**config.mk**
```make
export PLATFORM = ihp-sg13g2
export DESIGN_NAME = csr_trap_ctrl
export DESIGN_NICKNAME = d
export VERILOG_FILES = /design/src/rtl/csr_trap_ctrl.sv
export SDC_FILE = /design/constraint.sdc
export NUM_CORES = 1
export LEC_CHECK = 0
export BUFFER_PORTS_ARGS = -buffer_cell sg13g2_buf_2
export CORE_AREA = 20 20 182 185
export CTS_BUF_LIST = sg13g2_buf_8 sg13g2_buf_16
export CTS_CLUSTER_DIAMETER = 100
export CTS_CLUSTER_SIZE = 6
export DETAILED_ROUTE_END_ITERATION = 8
export DIE_AREA = 0 0 202 205
export GPL_TIMING_DRIVEN = 0
export PLACE_DENSITY = 0.76
export SYNTH_ARGS = -nofsm -noshare
export SYNTH_HDL_FRONTEND = slang
export SYNTH_SLANG_ARGS = --single-unit
```
**constraint.sdc**
```tcl
create_clock -name clk -period 1.4 [get_ports clk]
set_clock_uncertainty 0.05 [all_clocks]
set_input_delay 0.07 -clock clk [delete_from_list [all_inputs] [get_ports clk]]
set_output_delay 0.07 -clock clk [all_outputs]
set_load 0.05 [all_outputs]
```
**src/rtl/csr_trap_ctrl.sv**
```systemverilog
// Trap/return sequencer in front of the CSR register file: passes execute-stage CSR
// accesses through when idle and runs the mepc/mcause/mstatus/mtvec sequences for traps and mret.
module csr_trap_ctrl #(
  parameter logic [31:0] IRQ_CAUSE    = 32'h8000_000B,
  parameter logic [31:0] ECALL_CAUSE  = 32'd11,
  parameter logic [31:0] EBREAK_CAUSE = 32'd3
) (
  input  logic        clk,
  input  logic        rst_n,
  input  logic        ecall_i,
  input  logic        ebreak_i,
  input  logic        mret_i,
  input  logic        irq_i,
  input  logic [31:0] inst_addr_i,
  input  logic [11:0] ex_csr_raddr_i,
  input  logic        ex_csr_re_i,
  input  logic [11:0] ex_csr_waddr_i,
  input  logic        ex_csr_we_i,
  input  logic [31:0] ex_csr_wdata_i,
  input  logic [31:0] csr_rdata_i,
  output logic [11:0] csr_raddr_o,
  output logic        csr_re_o,
  output logic [11:0] csr_waddr_o,
  output logic        csr_we_o,
  output logic [31:0] csr_wdata_o,
  output logic        hold_o,
  output logic        jump_o,
  output logic [31:0] jump_addr_o
);

  localparam logic [11:0] CSR_MSTATUS = 12'h300;
  localparam logic [11:0] CSR_MIE     = 12'h304;
  localparam logic [11:0] CSR_MTVEC   = 12'h305;
  localparam logic [11:0] CSR_MEPC    = 12'h341;
  localparam logic [11:0] CSR_MCAUSE  = 12'h342;

  typedef enum logic [3:0] {
    IDLE      = 4'd0,
    T_MEPC    = 4'd1,
    T_MCAUSE  = 4'd2,
    T_MSTATUS = 4'd3,
    T_JUMP    = 4'd4,
    R_EPC     = 4'd5,
    R_RDST    = 4'd6,
    R_WRST    = 4'd7,
    R_JUMP    = 4'd8
  } state_e;

  state_e      state_q, state_d;
  logic [31:0] pc_q, pc_d;
  logic [31:0] cause_q, cause_d;
  logic [31:0] mst_q, mst_d;
  logic [31:0] tvec_q, tvec_d;
  logic [31:0] epc_q, epc_d;
  logic        mie_sh_q, mie_sh_d;
  logic        meie_sh_q, meie_sh_d;
  logic        irq_take_s;

  // An interrupt colliding with an execute-stage CSR write waits one cycle so the write lands first.
  assign irq_take_s = irq_i & mie_sh_q & meie_sh_q & ~ex_csr_we_i;

  // Next-state, latch capture and all CSR-port / pipeline-control outputs.
  always_comb begin
    state_d     = state_q;
    pc_d        = pc_q;
    cause_d     = cause_q;
    mst_d       = mst_q;
    tvec_d      = tvec_q;
    epc_d       = epc_q;
    csr_raddr_o = 12'h000;
    csr_re_o    = 1'b0;
    csr_waddr_o = 12'h000;
    csr_we_o    = 1'b0;
    csr_wdata_o = 32'h0000_0000;
    hold_o      = 1'b1;
    jump_o      = 1'b0;
    jump_addr_o = 32'h0000_0000;
    case (state_q)
      IDLE: begin
        csr_raddr_o = ex_csr_raddr_i;
        csr_re_o    = ex_csr_re_i;
        csr_waddr_o = ex_csr_waddr_i;
        csr_we_o    = ex_csr_we_i;
        csr_wdata_o = ex_csr_wdata_i;
        if (mret_i) begin
          state_d = R_EPC;
          pc_d    = inst_addr_i;
          hold_o  = 1'b1;
        end else if (ecall_i || ebreak_i || irq_take_s) begin
          state_d = T_MEPC;
          pc_d    = inst_addr_i;
          hold_o  = 1'b1;
          if (ecall_i) begin
            cause_d = ECALL_CAUSE;
          end else if (ebreak_i) begin
            cause_d = EBREAK_CAUSE;
          end else begin
            cause_d = IRQ_CAUSE;
          end
        end else begin
          hold_o = 1'b0;
        end
      end
      T_MEPC: begin
        csr_we_o    = 1'b1;
        csr_waddr_o = CSR_MEPC;
        csr_wdata_o = pc_q;
        csr_re_o    = 1'b1;
        csr_raddr_o = CSR_MSTATUS;
        mst_d       = csr_rdata_i;
        state_d     = T_MCAUSE;
      end
      T_MCAUSE: begin
        csr_we_o    = 1'b1;
        csr_waddr_o = CSR_MCAUSE;
        csr_wdata_o = cause_q;
        state_d     = T_MSTATUS;
      end
      T_MSTATUS: begin
        csr_we_o    = 1'b1;
        csr_waddr_o = CSR_MSTATUS;
        csr_wdata_o = {mst_q[31:8], mst_q[3], mst_q[6:4], 1'b0, mst_q[2:0]};
        csr_re_o    = 1'b1;
        csr_raddr_o = CSR_MTVEC;
        tvec_d      = csr_rdata_i;
        state_d     = T_JUMP;
      end
      T_JUMP: begin
        jump_o      = 1'b1;
        jump_addr_o = {tvec_q[31:2], 2'b00};
        state_d     = IDLE;
      end
      R_EPC: begin
        csr_re_o    = 1'b1;
        csr_raddr_o = CSR_MEPC;
        epc_d       = csr_rdata_i;
        state_d     = R_RDST;
      end
      R_RDST: begin
        csr_re_o    = 1'b1;
        csr_raddr_o = CSR_MSTATUS;
        mst_d       = csr_rdata_i;
        state_d     = R_WRST;
      end
      R_WRST: begin
        csr_we_o    = 1'b1;
        csr_waddr_o = CSR_MSTATUS;
        csr_wdata_o = {mst_q[31:8], 1'b1, mst_q[6:4], mst_q[7], mst_q[2:0]};
        state_d     = R_JUMP;
      end
      R_JUMP: begin
        jump_o      = 1'b1;
        jump_addr_o = epc_q;
        state_d     = IDLE;
      end
      default: begin
        state_d = IDLE;
      end
    endcase
  end

  // Shadow enables track every write leaving this block, including the sequencer's own.
  always_comb begin
    mie_sh_d  = mie_sh_q;
    meie_sh_d = meie_sh_q;
    if (csr_we_o && (csr_waddr_o == CSR_MSTATUS)) begin
      mie_sh_d = csr_wdata_o[3];
    end else if (csr_we_o && (csr_waddr_o == CSR_MIE)) begin
      meie_sh_d = csr_wdata_o[11];
    end else begin
      mie_sh_d  = mie_sh_q;
      meie_sh_d = meie_sh_q;
    end
  end

  // State, latches and shadow enables.
  always_ff @(posedge clk or negedge rst_n) begin
    if (!rst_n) begin
      state_q   <= IDLE;
      pc_q      <= 32'h0000_0000;
      cause_q   <= 32'h0000_0000;
      mst_q     <= 32'h0000_0000;
      tvec_q    <= 32'h0000_0000;
      epc_q     <= 32'h0000_0000;
      mie_sh_q  <= 1'b0;
      meie_sh_q <= 1'b0;
    end else begin
      state_q   <= state_d;
      pc_q      <= pc_d;
      cause_q   <= cause_d;
      mst_q     <= mst_d;
      tvec_q    <= tvec_d;
      epc_q     <= epc_d;
      mie_sh_q  <= mie_sh_d;
      meie_sh_q <= meie_sh_d;
    end
  end

endmodule
```
=== Yosys cells after proc, flatten, opt, wreduce, memory -nomap -nowiden ===
Index checks and enable logic that the tools add are counted.

* Eq/ne operators: 11
* Mux-type cells: 17
* Bitwise operators: 6
* Reductions and logical operators: 14

{| class="wikitable"
|+ Operators with widths
! cell !! number
|-
| $pmux 32 s5 || 1
|-
| $mux 32 || 4
|-
| $pmux 12 s4 || 2
|-
| $pmux 32 s2 || 1
|-
| $pmux 4 s7 || 1
|-
| $eq 12x10->1 const B || 2
|-
| $eq 4x3->1 const B || 4
|-
| $eq 4x2->1 const B || 2
|-
| $mux 4 || 2
|-
| $reduce_or 4->1 || 2
|-
| $reduce_or 2->1 || 3
|-
| $eq 4x1->1 const B || 1
|-
| $eq 4x4->1 const B || 1
|-
| $logic_not 4->1 || 1
|-
| $mux 1 || 4
|-
| $pmux 1 s2 || 2
|-
| $reduce_and 2->1 || 2
|-
| $and 1x1->1 || 3
|-
| $ne 3x3->1 const B || 1
|-
| $not 1->1 || 3
|-
| $reduce_and 3->1 || 1
|-
| $logic_and 1x1->1 || 2
|-
| $logic_or 1x1->1 || 2
|-
| $reduce_bool 2->1 || 1
|}

* Register bits: 166
* Input port bits: 128
* Output and inout bits: 92

=== Longest topological paths before layout ===
Gate-level depths: netlist (run 1).

* Depth after elaboration: 7
* Depth in mapped cells: 8
* Gate-level depth less buffers: 5

=== Worst setup path before layout (run 1) ===
Ideal clock, no wire load.

* Kind: register to register
* Start: register state_q[1]
* End: register mie_sh_q
* Setup time: 0.126 ns
* Data arrival time: 1.551 ns
* Required time: 1.224 ns
* Path slack: -0.327 ns
* Stages on the path, launching flop included: 8
* Path buffers: 2
* Period minus slack after synthesis: 1.727 ns
* Path through: dfrbpq_1 > buf_4 > buf_4 > nor2_1 > nor4_1 > nor4_1 > nand4_1 > mux2_1

* Word-level cells in the longest chain between the ends: 5
* Elaborated cells on any way between the ends: 12

{| class="wikitable"
|+ RTL lines
! what !! line !! RTL
|-
| start, declared || 49 || <nowiki>state_e state_q, state_d;</nowiki>
|-
| start signal, assigned || 188 || <nowiki>state_q <= state_d;</nowiki>
|-
| $eq 4x3->1 or $eq 4x2->1 (tied branches) || 78 || <nowiki>case (state_q)</nowiki>
|-
| $reduce_or 2->1 (no source line) || -- ||
|-
| $pmux 12 s4 (*) || 78 ||
|-
| via csr_waddr_o[1] || 23 || <nowiki>output logic [11:0] csr_waddr_o,</nowiki>
|-
| $eq 12x10->1 (*) || 166 || <nowiki>if (csr_we_o && (csr_waddr_o == CSR_MSTATUS)) begin</nowiki>
|-
| $logic_and 1x1->1 (*) || 166 ||
|-
| end signal, assigned || 194 || <nowiki>mie_sh_q <= mie_sh_d;</nowiki>
|-
| end, declared || 55 || <nowiki>logic mie_sh_q, mie_sh_d;</nowiki>
|}

The timed path passes the listed nets; every way through them passes the cells marked *.
A chain may end at the register's enable or synchronous reset.

=== Worst setup path after layout (run 1) ===
* Start: register state_q[0]
* End: output jump_addr_o[30]

* Word-level cells in the longest chain between the ends: 2
* Elaborated cells on any way between the ends: 3

{| class="wikitable"
|+ RTL lines
! what !! line !! RTL
|-
| $eq 4x4->1 or $eq 4x3->1 (tied branches) || 78 ||
|-
| $pmux 32 s2 (*) || 78 ||
|-
| end, declared || 28 || <nowiki>output logic [31:0] jump_addr_o</nowiki>
|}

Mark *: on every way between the ends. The rest lies on a longest branch, timed or not.

==> run metrics, run 1 <==
Reg2Reg Depth=10; max-fanout violation count=1; number of fill cells=774; Synth-to-Final Area Change=78.3%; post-route insts no fill=~1000; Initial Util=~45%; Synth top cells by count=dfrbpq_1, mux2_1, nand2_1; Gate power share=between 40 and 50%; # port buffers=about 220; Detail Route Antenna Nets=0; yosys warns=1; TritonCTS clock tree=done; Max Freq=about 0.6 GHz; CTS sink count=about 140; die area=41400 sq um; Reg2Reg Launch Point=state_q[0]; core region area=25700 sq um; Final Hold Fails=0; All-Layer GR Usage=a little under an eighth; Slew Limit Headroom=a little under 90%; Sw Ratio=between 30% and 40%; Peak VDD IR=roughly 16 mV; Pleak=about 0.63 uW; layout cell share with drive strength beyond 1=between 40% and 50%; Worst Path Required=roughly 1.3 ns; ys flop type=dfrbpq_1; maximum fanout along the worst path=8; Clk Latency, worst-skew pair=0.37 ns; clock buffer count from CTS=just under 50; largest net degree at the start of global routing=17; Register Area=approximately 6600 sq um; 1st-iter DRT viols=588; initial antenna violation count=0; WL final=between 40000 and 50000 microns; H-tree depth=5; Netlist Area Pre-Place=11600 sq um; placed cell count=836; fin crit period=around 1.7 ns; failing checks=fanout limit, setup timing; die height=205 microns; Setup-failing EPs final=125; Mapped Avg Cell Area=20.7 sq um; vias per std cell=between 6 and 7; Place WS=-0.638 ns; routability cong.=around 0.62; Final period util=122%; Multi-input gate area=approximately 4700 sq um; P_int=~19000 uW; fin util=80.2%; share of the synthesized area in the top cell type=between 50% and 60%; critical path class=flop to primary output; top-count cell post-synth=dfrbpq_1; post-DP HPWL=around 24000 microns; row count=42; drt drc=0; DR WL/cell=approximately 40 microns; Synth Register Bits=around 140; Worst Setup End Kind=primary output; Syn Nets=~700; Root Buffer=buf_8; first-pass GRT wire length=54300 microns; boundary pin count=220; crit path launch type=flop; RR Endpoint=pc_q[27]; layout net count=roughly 1100; Hold Path Origin=ex_csr_waddr_i[2]; clock-pin slew on the worst setup and hold paths=0.03 ns; clk buf depth=3; Clk pwr share=18.0%; Final Slew Violations=0; status=complete, but fails checks; hold crit path type=primary input to flop; global route total overflow=0; drt pass-1 iters=5; NetSw=~8400 uW; post-synthesis cell type count=27; Die Wd=202 microns; share of power burned in registers=32.1%; Setup TNS=-17.34 ns; worst-margin pin slew=roughly 0.27 ns; Worst R2R Setup Slack=-0.05 ns; Yosys top cell by area=dfrbpq_1; Arr. time, crit path=~1.6 ns; worst hold endpoint=mie_sh_q; Cell Pwr Density=1320 nW/um^2; Mapped Cells=roughly 560; TAP cells=0; Final WS setup=-0.314 ns; register area share after synthesis=a little under three fifths; Worst Hold Depth=4; RSZ-0062 raised after global routing=yes; Vias=~6700; leading post-synthesis cells by cell area=dfrbpq_1, mux2_1, a22oi_1, nand2_1, and2_1; MaxCap Viol Count=0; ant diodes=0; vias in the first global route=about 6500
==> metal layers <==
layer / wire (microns) / vias to the layer above / share of wire [%] / global-route usage [%]
Metal1: - / 2999 / - / -
Metal2: 22500 / 3344 / 54 / 31.3
Metal3: 16400 / 344 / 39 / 17.5
Metal4: 2740 / 8 / 6.6 / 0.828
Metal5: 15 / - / 0.036 / 0
==> cells by family (layout without fill, tap and decap cells) <==
| logic type | after synthesis | in the layout | share of synthesized area [%] |
|---|---|---|---|
| multiplexers | 131 | 131 | 20.6 |
| flip-flops | 135 | 135 | 57.3 |
| XOR/XNOR | 1 | 1 | 0.126 |
| AND/OR/NAND/NOR | 138 | 138 | 10.2 |
| AO/OA/AOI/OAI | 78 | 78 | 7.17 |
| buffers and inverters | 75 | 541 | 4.70 |
==> stage by stage <==
step / total power (uW) / hold slack [ns] / instance area, sq um
global route: 27900 / 0.0472 / 20600
global placement: 16200 / 0.212 / 13600
CTS: 25300 / 0.00525 / 19800
floorplan: 14000 / 0.117 / 11600
detailed placement: 16600 / 0.213 / 14000
finish: 27100 / 0.0393 / 20600
==> repair_timing <==
action                                 in CTS  in global routing
resized for setup                         364                127
setup endpoints to repair                 190                175
pin swaps                                  83                 72
endpoints found under the hold margin     129                  0
gates cloned                                0                  0
setup buffers                              48                 29
hold buffers                               69                  0
==> power groups by stage <==
| stage | combinational [uW] | sequential (uW) | clock [uW] |
|---|---|---|---|
| 6_report | 13500 | 8710 | 4890 |
| 5_1_grt | 14000 | 8840 | 5070 |
| 3_3_place_gp | 7610 | 8580 | 0 |
| 4_1_cts | 11800 | 8590 | 4820 |
| 2_1_floorplan | 5660 | 8370 | 0 |
| 3_5_place_dp | 7990 | 8600 | 0 |
==> critical path, cell delays in order, from the launching register on <==
cell      delay, ns
dfrbpq_1       0.18
buf_8          0.09
buf_16         0.07
buf_16         0.07
nor4_2         0.20
buf_2          0.18
buf_8          0.10
buf_16         0.07
a22oi_1        0.09
inv_1          0.08
buf_8          0.10
==> layout by cell type, fill, tap and decap left out <==
master,count
nand3_1,4
buf_2,146
a21oi_1,7
dlygate4sd3_1,69
or3_1,2
nor2_1,3
mux2_1,131
nand2b_1,5
nor2b_2,7
nand2_2,58
or2_1,4
xor2_1,1
nand4_1,3
nor2b_1,2
nor3_2,2
a21o_1,2
nand3b_1,1
inv_1,37
inv_2,4
buf_1,62
a21oi_2,1
buf_8,167
buf_16,45
and2_2,14
and2_1,12
nor3_1,1
nor4_1,1
nor4_2,4
and4_1,1
nor2_2,4
dfrbpq_2,3
dfrbpq_1,132
nand2_1,10
a22oi_1,64
buf_4,11
o21ai_1,4
==> worst max-delay path by stage <==
stage / start / end / slack [ns] / cells after the start
floorplan: state_q[1] / mie_sh_q / 0.04 / 7
CTS: state_q[1] / jump_addr_o[14] / -0.19 / 10
global placement: rst_n / state_q[1] / -0.62 / 1
global route: state_q[2] / jump_addr_o[30] / -0.36 / 9
finish: state_q[0] / jump_addr_o[30] / -0.31 / 10
detailed placement: state_q[0] / csr_wdata_o[18] / -0.64 / 9
==> final cells by class <==
| class | instances | share of cell area, % |
|---|---|---|
| Timing Repair Buffer | 416 | 32.4 |
| Sequential cell | 135 | 32.1 |
| Multi-Input combinational cell | 348 | 22.9 |
| Clock buffer | 49 | 7.30 |
| Buffer | 35 | 4.19 |
| Inverter | 34 | 0.934 |
| Clock inverter | 7 | 0.185 |
==> state kept, by name (all words and copies together) (netlist names) <==
name	flops
cause_q	3
epc_q	32
meie_sh_q	1
mie_sh_q	1
mst_q	32
pc_q	32
state_q	4
tvec_q	30
No activity file was read; power rests on OpenSTA's default activity.
==> run 2, diff against run 1 <==
==> constraint.sdc (replaced) <==
create_clock -name clk -period 1.6 [get_ports clk]
set_clock_uncertainty 0.05 [all_clocks]
set_input_delay 0.08 -clock clk [delete_from_list [all_inputs] [get_ports clk]]
set_output_delay 0.08 -clock clk [all_outputs]
set_load 0.05 [all_outputs]
==> run 2 against run 1 <==
  * The flow still finishes with violations (fanout limit, setup timing)
  * Sequential cell count is the same
  * Clock power decreased by 14%
  * Count of clock-buffer cells in the layout stayed put
  * Critical path depth did not move
  * Register-to-register slack gained 0.09 ns
  * First-iteration DRC count down 36%
  * Sequential share of layout area increased by 1.7 points
  * Sequential power is 13% lower
  * Cell area shrank 4.9%
  * Via count fell by 7.8%
  * Non-clock buffer count shrank 24
  * Critical endpoint is now jump_addr_o[18]
  * Largest power group unchanged
==> run metrics, run 2 (same netlist as run 1, synthesis figures left out) <==
clk buf depth=3; Reg2Reg Launch Point=state_q[0]; Tot Pwr=22100 uW; Clk Latency, worst-skew pair=around 0.36 ns; post-DP HPWL=between 20000 and 25000 microns; # port buffers=around 220; Place WS=-0.323 ns; Reg2Reg Depth=7; ant diodes=0; number of fill cells=870; layout cell share with drive strength beyond 1=between 40% and 50%; Peak VDD IR=~18 mV; Detail Route Antenna Nets=0; global route total overflow=0; Critical Path Source=state_q[0]; NetSw=between 6000 and 7000 uW; RR Endpoint=cause_q[31]; Hold Path Origin=irq_i; Metal2 Track Usage GR=between 20% and 30%; fin crit period=1.63 ns; Vias=about 6200; TritonCTS clock tree=done; initial antenna violation count=0; Die Wd=202 microns; busiest layer in global routing=Metal2; routability cong.=approximately 0.62; Setup-failing EPs final=6; Sw Ratio=approximately 30%; share of power burned in registers=34.3%; Worst R2R Setup Slack=~0.040 ns; drt pass-1 iters=4; Final period util=102%; Worst Setup EP=jump_addr_o[18]; Final Hold Fails=0; Synth-to-Final Area Change=69.5%; 1st-iter DRT viols=376; most common cell after layout, fill and taps aside=buf_2; Arr. time, crit path=roughly 1.5 ns; Max Freq=just over 0.6 GHz; Root Buffer=buf_8; Setup TNS=-0.0832 ns; failing checks=fanout limit, setup timing; Final Slew Violations=0; Initial Util=between 40 and 50%; Worst Path Required=1.47 ns; maximum fanout along the worst path=8; Clk pwr share=19.0%; first-pass GRT wire length=50000 microns; hold_ws=roughly 0.048 ns; Post-DP Area=between 10000 and 15000 sq um; CTS sink count=between 100 and 150; vias per std cell=a little over 6; Gate power share=~47%; MaxCap Viol Count=0; finished layout cell area=19600 sq um; clock buffer count from CTS=slightly below 50; row count=42; All-Layer GR Usage=between 10 and 15%; core region area=roughly 26000 sq um; TAP cells=0; status=complete, but fails checks; critical path class=flop to primary output; hold crit path type=primary input to flop; Cell Pwr Density=between 1000 and 1500 nW/um^2; RSZ-0062 raised after global routing=yes; Slew Limit Headroom=about nine tenths; Worst Setup End Kind=primary output; largest net degree at the start of global routing=17; vias in the first global route=around 6400; die height=slightly above 200 microns; boundary pin count=220; crit path launch type=flop; registers with the most flip-flops=epc_q: 32 flops, mst_q: 32 flops, pc_q: 32 flops; max-fanout violation count=1; P_int=15300 uW; H-tree depth=5; Metal4 Usage GRT=less than 1%; WL final=between 30000 and 40000 microns; Metal3 Track Usage GR=17.1%; die area=around 41000 sq um; layout net count=~1100; Pleak=between 0.6 and 0.7 uW; clock-pin slew on the worst setup and hold paths=around 0.020 ns; commonest non-fill, non-tap cells in the layout=buf_2, buf_8, dfrbpq_1; DR WL/cell=36.6 microns; Final WS setup=-0.0266 ns; drt drc=0; worst-margin pin slew=slightly below 0.3 ns
run 2: power groups by stage:
stage / Clock [uW] / Sequential, uW / Combinational, uW
2_1_floorplan: 0 / 7330 / 4950
3_3_place_gp: 0 / 7520 / 6650
3_5_place_dp: 0 / 7530 / 6980
4_1_cts: 4210 / 7510 / 8590
5_1_grt: 4380 / 7690 / 10800
6_report: 4200 / 7580 / 10300
run 2: how the worst min path moves through the flow:
stage	end	slack, ns	cells past startpoint
after floorplan	cause_q[1]	0.13	0
after global placement	pc_q[7]	0.22	2
after detailed placement	pc_q[2]	0.22	2
after CTS	state_q[0]	0.008	4
after global routing	mie_sh_q	0.03	4
final	state_q[0]	0.05	4
run 2: area by class of cell:
| cell class | count | area, sq um | share of cell area, % |
|---|---|---|---|
| plain buffers | 35 | 798 | 4.08 |
| clock buffers | 49 | 1500 | 7.68 |
| clock inverters | 7 | 38.1 | 0.195 |
| inverters | 34 | 187 | 0.954 |
| multi-input cells | 348 | 4580 | 23.4 |
| flip-flops and latches | 135 | 6620 | 33.8 |
| repair buffers | 392 | 5850 | 29.9 |
run 2: stage by stage:
stage          util [%]  instances
6_report           76.3       1000
5_1_grt            76.3       1000
4_1_cts            71.1        984
3_5_place_dp       54.4        835
3_3_place_gp       52.8        777
2_1_floorplan         -        558
run 2: critical path: stages, from the launching register on:
cell and delay (ns):
dfrbpq_1 0.19, buf_8 0.10, buf_16 0.07, buf_16 0.07, nor4_2 0.16, buf_8 0.15, buf_16 0.08, buf_16 0.07
a22oi_1 0.08, inv_1 0.08, buf_8 0.10
run 2: metal layers:
metal / wire length (microns) / up-vias / share of wire, %
Metal2: 19500 / 2981 / 53
Metal1: - / 2956 / -
Metal5: 0 / - / 0
Metal3: 15300 / 235 / 42
Metal4: 1890 / 0 / 5.2
run 2: what timing repair did:
item,CTS,global route
pin swaps,16,46
setup buffers,25,20
resized for setup,216,156
hold endpoints to repair,131,0
endpoints found under the setup margin,126,159
hold buffers,71,0
==> run 3, diff against run 2 <==
--- a/config.mk
+++ b/config.mk
@@ -14,6 +14,8 @@
 export DIE_AREA = 0 0 202 205
 export GPL_TIMING_DRIVEN = 0
 export PLACE_DENSITY = 0.76
+export SKIP_LAST_GASP = 1
+export SLEW_MARGIN = 0
 export SYNTH_ARGS = -nofsm -noshare
 export SYNTH_HDL_FRONTEND = slang
 export SYNTH_SLANG_ARGS = --single-unit
==> run 3 against run 2 <==
  * The flow still finishes with violations (fanout limit, setup timing)
  * Critical path depth is the same
  * Routed wire length is 1.9% lower
  * Clock power hardly changed
  * Critical endpoint unchanged
  * Largest power group unchanged
  * Highest routed layer is now Metal5
==> run metrics, run 3 (same netlist as run 1, synthesis figures left out) <==
boundary pin count=220; Metal2 WL=between 15000 and 20000 microns; Register Area=6620 sq um; routability cong.=between 0.6 and 0.7; Synth-to-Final Area Change=68.9%; Detail Route Antenna Nets=0; Final period util=100%; Worst Setup End Kind=primary output; Setup TNS=-0.00485 ns; MaxCap Viol Count=0; Peak VDD IR=between 15 and 20 mV; core region area=25700 sq um; fin util=between 70% and 80%; drt pass-1 iters=4; Initial Util=~45%; Arr. time, crit path=approximately 1.5 ns; die area=41400 sq um; TAP cells=0; Slew Limit Headroom=88.5%; Pleak=roughly 0.66 uW; vias in the first global route=6362; All-Layer GR Usage=10.9%; critical path class=flop to primary output; post-route insts no fill=1000; die height=approximately 200 microns; WL Metal4=roughly 1300 microns; Max Freq=slightly above 0.6 GHz; Final Slew Violations=0; vias per std cell=between 6 and 7; most common cell after layout, fill and taps aside=buf_2; layout net count=between 1000 and 1500; number of fill cells=883; row count=42; failing checks=fanout limit, setup timing; worst-margin pin slew=0.289 ns; Vias=around 6000; Root Buffer=buf_8; ant diodes=0; RSZ-0062 raised after global routing=yes; largest net degree at the start of global routing=17; H-tree depth=5; CTS sink count=135; registers with the most flip-flops=epc_q: 32 flops, mst_q: 32 flops, pc_q: 32 flops; layout cell share with drive strength beyond 1=about two fifths; Clk Latency, worst-skew pair=0.36 ns; WL final=between 30000 and 40000 microns; clock-pin slew on the worst setup and hold paths=roughly 0.02 ns; DR WL/cell=approximately 36 microns; global route total overflow=0; Final Hold Fails=0; crit path launch type=flop; maximum fanout along the worst path=8; clk buf depth=3; Die Wd=approximately 200 microns; commonest non-fill, non-tap cells in the layout=buf_2, buf_8, dfrbpq_1; first-pass GRT wire length=between 40000 and 50000 microns; placed cell count=approximately 840; drt drc=0; fin crit period=1.60 ns; Cell Pwr Density=between 1000 and 1500 nW/um^2; hold crit path type=primary input to flop; Worst Path Required=approximately 1.5 ns; TritonCTS clock tree=done; Metal3 WL=between 15000 and 20000 microns; uppermost layer routed=Metal5; Multi-input gate area=~4600 sq um; status=complete, but fails checks; max-fanout violation count=1; initial antenna violation count=0; 1st-iter DRT viols=~380; Setup-failing EPs final=1; # port buffers=about 220; post-DP HPWL=about 24000 microns; Final WS setup=-0.00485 ns; clock buffer count from CTS=a little under 50
==> run 3: through the flow <==
step | hold slack (ns) | worst slack (ns) | area [sq um] | power (uW)
6_report | 0.0345 | -0.00485 | 19500 | 21900
3_5_place_dp | 0.224 | -0.323 | 14000 | 14500
4_1_cts | 0.00840 | 0.0000678 | 18300 | 20300
5_1_grt | 0.0312 | -0.105 | 19500 | 22700
2_1_floorplan | 0.127 | 0.146 | 11600 | 12300
3_3_place_gp | 0.222 | -0.420 | 13600 | 14200
==> run 3: final timing paths <==
kind,start,to,slack (ns),cells after the start
worst min-delay path,irq_i,state_q[0],0.03,4
max in group asynchronous,rst_n,epc_q[31],0.73,5
worst max register to register,state_q[0],epc_q[19],0.08,8
min in group asynchronous,rst_n,mst_q[16],0.14,3
worst max-delay path,state_q[0],jump_addr_o[18],-0.005,10
worst min register to register,cause_q[1],cause_q[1],0.25,1
==> run 3: routing by layer <==
layer | track usage [%] | vias up
Metal4 | 0.172 | 2
Metal2 | 27.3 | 2921
Metal3 | 17.1 | 175
Metal5 | 0 | -
Metal1 | - | 2956
==> run 3: what timing repair did <==
item | CTS | global route
setup endpoints to repair | 126 | 159
hold buffers | 71 | 0
setup buffers | 25 | 20
hold endpoints to repair | 131 | 0
resized for setup | 216 | 148
pin swaps | 16 | 44
==> run 3: layout make-up <==
cell class,count,share of cell area (%)
Multi-Input combinational cell,348,23.5
Inverter,34,0.957
Clock buffer,49,7.71
Sequential cell,135,33.9
Buffer,35,4.09
Timing Repair Buffer,392,29.7
Clock inverter,7,0.195
==> run 3: report_power, final <==
group	internal (uW)	switching, uW	total, uW
Clock	2970	1230	4200
Sequential	6940	623	7560
Combinational	5340	4840	10200
Total	15300	6690	21900
==> run 3: worst max-delay path: stages (launching register included) <==
cell and delay [ns]:
dfrbpq_1 0.18, buf_8 0.09, buf_16 0.07, buf_16 0.07, nor4_2 0.15, buf_8 0.14
buf_16 0.08, buf_16 0.07, a22oi_1 0.08, inv_1 0.08, buf_8 0.10
